$ cat config.mk
export PLATFORM = asap7
export DESIGN_NAME = fetch_sequencer
export DESIGN_NICKNAME = d
export VERILOG_FILES = /design/src/rtl/fetch_sequencer.sv
export SDC_FILE = /design/constraint.sdc
export NUM_CORES = 1
export LEC_CHECK = 0
export BUFFER_PORTS_ARGS = -buffer_cell BUFx2_ASAP7_75t_R
export CORE_MARGIN = 1
export CORE_UTILIZATION = 38
export CORNER = BC
export DETAILED_ROUTE_END_ITERATION = 10
export GPL_ROUTABILITY_DRIVEN = 0
export PLACE_DENSITY_LB_ADDON = 0.3
export SLEW_MARGIN = 40
export SYNTH_ARGS = -nofsm -noshare
export SYNTH_HDL_FRONTEND = slang
export SYNTH_SLANG_ARGS = --single-unit
$ cat constraint.sdc
# times in ps, capacitances in fF
create_clock -name clk -period 460 [get_ports clk]
set_clock_uncertainty 5 [all_clocks]
set_input_delay 0 -clock clk [delete_from_list [all_inputs] [get_ports clk]]
set_output_delay 0 -clock clk [all_outputs]
set_load 2 [all_outputs]
$ cat src/rtl/fetch_sequencer.sv
// Instruction fetch sequencer: issues one memory read at a time, buffers returned words with
// their PCs in a small prefetch queue, and handles redirects and EBREAK halting.
module fetch_sequencer #(
   parameter logic [31:0] RESET_PC    = 32'h0000_0000,
   parameter int unsigned QUEUE_DEPTH = 2
) (
   input  logic        clk,
   input  logic        rst,
   output logic        mem_req,
   output logic [31:0] mem_addr,
   input  logic        mem_ack,
   input  logic [31:0] mem_data,
   input  logic        redirect_valid,
   input  logic [31:0] redirect_pc,
   output logic        out_valid,
   input  logic        out_ready,
   output logic [31:0] out_instr,
   output logic [31:0] out_pc,
   output logic        halted
);

   localparam int unsigned PW     = (QUEUE_DEPTH > 1) ? $clog2(QUEUE_DEPTH) : 1;
   localparam logic [PW:0] DepthC = (PW + 1)'(QUEUE_DEPTH);
   localparam logic [31:0] Ebreak = 32'h0010_0073;

   typedef enum logic [1:0] {StIdle, StReq, StDrain, StHalt} state_t;

   state_t        state_q, state_d;
   logic [31:0]   fetch_pc_q, fetch_pc_d;
   logic [31:0]   drain_addr_q, drain_addr_d;
   logic [31:0]   q_pc    [QUEUE_DEPTH];
   logic [31:0]   q_instr [QUEUE_DEPTH];
   logic [PW-1:0] wr_ptr_q, rd_ptr_q;
   logic [PW:0]   count_q, cnt_after;
   logic [31:0]   hold_pc_q, hold_instr_q;
   logic          push, pop;
   logic [1:0]    unused_redirect_lsb;

   assign unused_redirect_lsb = redirect_pc[1:0];

   assign out_valid = (count_q != '0);
   assign out_pc    = out_valid ? q_pc[rd_ptr_q] : hold_pc_q;
   assign out_instr = out_valid ? q_instr[rd_ptr_q] : hold_instr_q;
   assign mem_req   = (state_q == StReq) || (state_q == StDrain);
   // A drained request must keep its original address even though fetch_pc has moved on.
   assign mem_addr  = (state_q == StDrain) ? drain_addr_q : fetch_pc_q;
   assign halted    = (state_q == StHalt) && (count_q == '0);

   assign pop       = out_valid & out_ready & ~redirect_valid;
   assign push      = (state_q == StReq) & mem_ack & ~redirect_valid;
   assign cnt_after = count_q + (PW + 1)'(push) - (PW + 1)'(pop);

   always_comb begin
      state_d      = state_q;
      fetch_pc_d   = fetch_pc_q;
      drain_addr_d = drain_addr_q;
      if (redirect_valid) begin
         fetch_pc_d = {redirect_pc[31:2], 2'b00};
         if ((state_q == StReq || state_q == StDrain) && !mem_ack) begin
            state_d = StDrain;
            if (state_q == StReq) drain_addr_d = fetch_pc_q;
         end else begin
            state_d = StIdle;
         end
      end else begin
         unique case (state_q)
            StIdle: begin
               if (count_q < DepthC || pop) state_d = StReq;
            end
            StReq: begin
               if (mem_ack) begin
                  fetch_pc_d = fetch_pc_q + 32'd4;
                  if (mem_data == Ebreak)    state_d = StHalt;
                  else if (cnt_after < DepthC) state_d = StReq;
                  else                       state_d = StIdle;
               end
            end
            StDrain: begin
               if (mem_ack) state_d = StIdle;
            end
            StHalt:  state_d = StHalt;
            default: state_d = StIdle;
         endcase
      end
   end

   always_ff @(posedge clk or posedge rst) begin
      if (rst) begin
         state_q      <= StIdle;
         fetch_pc_q   <= RESET_PC;
         drain_addr_q <= RESET_PC;
         wr_ptr_q     <= '0;
         rd_ptr_q     <= '0;
         count_q      <= '0;
         hold_pc_q    <= '0;
         hold_instr_q <= '0;
      end else begin
         state_q      <= state_d;
         fetch_pc_q   <= fetch_pc_d;
         drain_addr_q <= drain_addr_d;
         if (out_valid) begin
            hold_pc_q    <= out_pc;
            hold_instr_q <= out_instr;
         end
         if (redirect_valid) begin
            wr_ptr_q <= '0;
            rd_ptr_q <= '0;
            count_q  <= '0;
         end else begin
            if (push) wr_ptr_q <= wr_ptr_q + 1'b1;
            if (pop)  rd_ptr_q <= rd_ptr_q + 1'b1;
            count_q <= cnt_after;
         end
      end
   end

   // Storage needs no reset: entries are only visible once written.
   always_ff @(posedge clk) begin
      if (push) begin
         q_pc[wr_ptr_q]    <= fetch_pc_q;
         q_instr[wr_ptr_q] <= mem_data;
      end
   end

endmodule

==> impl_metrics.tcl <==
set metrics [dict create \
    status "finished, final reports clean" \
    h-tree-depth 1 \
    antenna_cells 0 \
    p_per_area_nw_per_um2 14700 \
    synth-compound-area-share 0.240 \
    critPathMaxFanout 25 \
    die_w_um 23.7 \
    regToRegSetupSlack_ps 122 \
    p_leak_nw 124 \
    drive_above_1_share 0.393 \
    postLayoutCellArea_um2 227 \
    clkPwrFrac 0.194 \
    p_sw_mw 1.06 \
    dr.pass1.iters 4 \
    critPathRequiredTime_ps 455 \
    vdd_drop_max_mv 8.37 \
    grt_usage 0.0878 \
    core_um2 469 \
    path_clk_slew_ps 14 \
    initial_core_util 0.383 \
    synth_most_common_cell "AO21x1" \
    synth.avg_cell_area_um2 0.136 \
    worstMarginPinSlew_ps 163 \
    finalCritPeriodShare 0.826 \
    grt_max_degree 83 \
    synthTopCellsByCount "AO21x1, INVx1, DFFASRHQNx1" \
    cp.arrival_ps 375 \
    synth_cells 1320 \
    drt_iter0_drc 221 \
    cts_root_buf "BUFx8" \
    row_count 80 \
    max_freq_mhz 2630 \
    m4_wirelength_um 367 \
    synth_comb_area_leader "compound AO/OA/AOI/OAI gates" \
    yosys-top-cells-area "DFFASRHQNx1, DFFHQNx1, AO21x1, AOI21x1, NAND2x1" \
    slew_headroom 0.490 \
    ys_async_sr_fraction 0.512 \
    grt_pass1_wl_mm 6.59 \
    yosysTopAreaCell "DFFASRHQNx1" \
    place_area_um2 194 \
    setup.worst_path.start_class "flop" \
    num-fill-cells 2353 \
    m2_length_mm 1.65 \
    grt-ovfl-total 0 \
    fp.dieH_um 23.7 \
    finalCriticalPeriod_ps 380 \
    drt_wl_total_mm 4.19 \
    routed_via_density 6.75 \
    drv_cap 0 \
    cts.sinks 254 \
    grt_pass1_vias 12900 \
    switching_share 0.317 \
    seq_power_share 0.430 \
    end_kind "primary output" \
    wl_m3_mm 2.05 \
    path_class "flop to primary output" \
    combPwrFrac 0.376 \
    clk_latency_ps 64 \
    hold_class "primary input to flop" \
    ys_warn_count 1 \
    cts_tree "built" \
    dp_hpwl_mm 2.60 \
    syn_area_um2 180 \
    setup_violations 0 \
    fin_nets 1936 \
    rsz0062_at_grt "false" \
    cts_max_path_buffers 3 \
    setup_tns_ps 0 \
    synthAdderAreaFrac 0 \
    synth_simple_gate_area_share 0.180 \
    drc_errors 0 \
    synth_flop_cell "DFFASRHQNx1" \
    area_growth_pct 26.4 \
    io_buffers 163 \
    drv_slew 0 \
    finalHoldViolCount 0 \
    avgRoutedWirePerCell_um 2.06 \
    synth_xor_area_frac 0.0205 \
    cts-buffers-inserted 15 \
    ys_ff_latch 254 \
    ys_seq_area_frac 0.476 \
    drtAntennaViolNets 0 \
    die-area_um2 563 \
    synth.distinct_cells 34 \
    via_count 13700 \
    p_int_mw 2.28 \
    io_pins 168 \
    synth_top_cell_area_share 0.274 \
]
## routing by layer
metal,vias to the layer above,track usage,share of wire
M2,7568,0.211,0.39
M5,2,0.0146,0.028
M6,0,0,0
M7,-,0,0
M1,5366,-,-
M4,115,0.0191,0.088
M3,693,0.183,0.49
## sequential cells by signal, summed over array words and instances, names as in the netlist
register,cells
q_instr,64
q_pc,60
hold_instr_q,32
hold_pc_q,32
drain_addr_q,30
fetch_pc_q,30
count_q,2
state_q,2
rd_ptr_q,1
wr_ptr_q,1
## final timing paths
check | cells past startpoint | endpoint | from
max | 5 | mem_addr[22] | state_q[1]
min | 7 | fetch_pc_q[31] | redirect_pc[31]
max reg2reg | 7 | state_q[1] | state_q[1]
min reg2reg | 1 | q_pc[0][18] | q_pc[0][18]
max in group asynchronous | 9 | hold_pc_q[26] | rst
min in group asynchronous | 7 | hold_instr_q[24] | rst
## power by group through the flow
stage               clock (mW)  sequential, mW  combinational [mW]
detailed placement           0            1.46                1.14
floorplan                    0            1.43               0.912
global route             0.676            1.45                1.33
finish                   0.646            1.44                1.25
CTS                      0.653            1.44                1.24
global placement             0            1.46                1.13
## worst max-delay path, stage by stage, from the launching register on
cell and delay, ps:
DFFASRHQNx1 61, INVx1 63, NAND2x1 91, BUFx3 49, AOI21x1 12, BUFx2 19
## logic make-up after synthesis
| logic type | after synthesis |
|---|---|
| AO/OA/AOI/OAI | 423 |
| XOR/XNOR | 23 |
| buffers and inverters | 257 |
| flip-flops | 254 |
| other | 2 |
| AND/OR/NAND/NOR | 361 |
## layout by cell type, fill, tap and decap left out, types with 21 or more instances in the layout
cell | Yosys | final
AND2x2 | 53 | 53
DFFHQNx1 | 124 | 124
AOI21x1 | 88 | 88
BUFx2 | 111 | 494
DFFASRHQNx1 | 130 | 130
INVx1 | 138 | 136
OA211x2 | 66 | 66
AND3x1 | 97 | 97
AO21x1 | 210 | 210
OA21x2 | 36 | 36
OR4x1 | 21 | 21
TIEHIx1 | 1 | 130
NOR2x1 | 46 | 46
NAND2x1 | 102 | 102
## cell type report
type | instances | area [um2] | area share
tie cells | 132 | 5.77 | 0.0254
multi-input cells | 807 | 79.1 | 0.348
clock inverters | 5 | 0.394 | 0.00173
flip-flops and latches | 254 | 85.4 | 0.377
well taps | 160 | 4.67 | 0.0206
repair buffers | 519 | 39.9 | 0.176
clock buffers | 20 | 5.55 | 0.0245
inverters | 138 | 6.08 | 0.0268
## per-stage QoR
| stage | hold slack (ps) | utilization | worst slack (ps) | cells | total power [mW] |
|---|---|---|---|---|---|
| CTS | 0.0271 | 0.479 | 48.9 | 2025 | 3.33 |
| finish | 2.09 | 0.484 | 79.9 | 2035 | 3.34 |
| global placement | 7.89 | 0.415 | 113 | 1671 | 2.59 |
| floorplan | -4.52 | - | 210 | 1450 | 2.34 |
| global route | 1.05 | 0.484 | 67.9 | 2035 | 3.45 |
| detailed placement | 8.42 | 0.415 | 110 | 1671 | 2.60 |
## what timing repair did
item / in CTS / in global routing
endpoints found under the hold margin: 154 / 8
setup endpoints to repair: 0 / 0
resized for setup: 0 / 0
setup buffers: 0 / 0
hold buffers: 329 / 1
(Power assumes the default switching activity.)
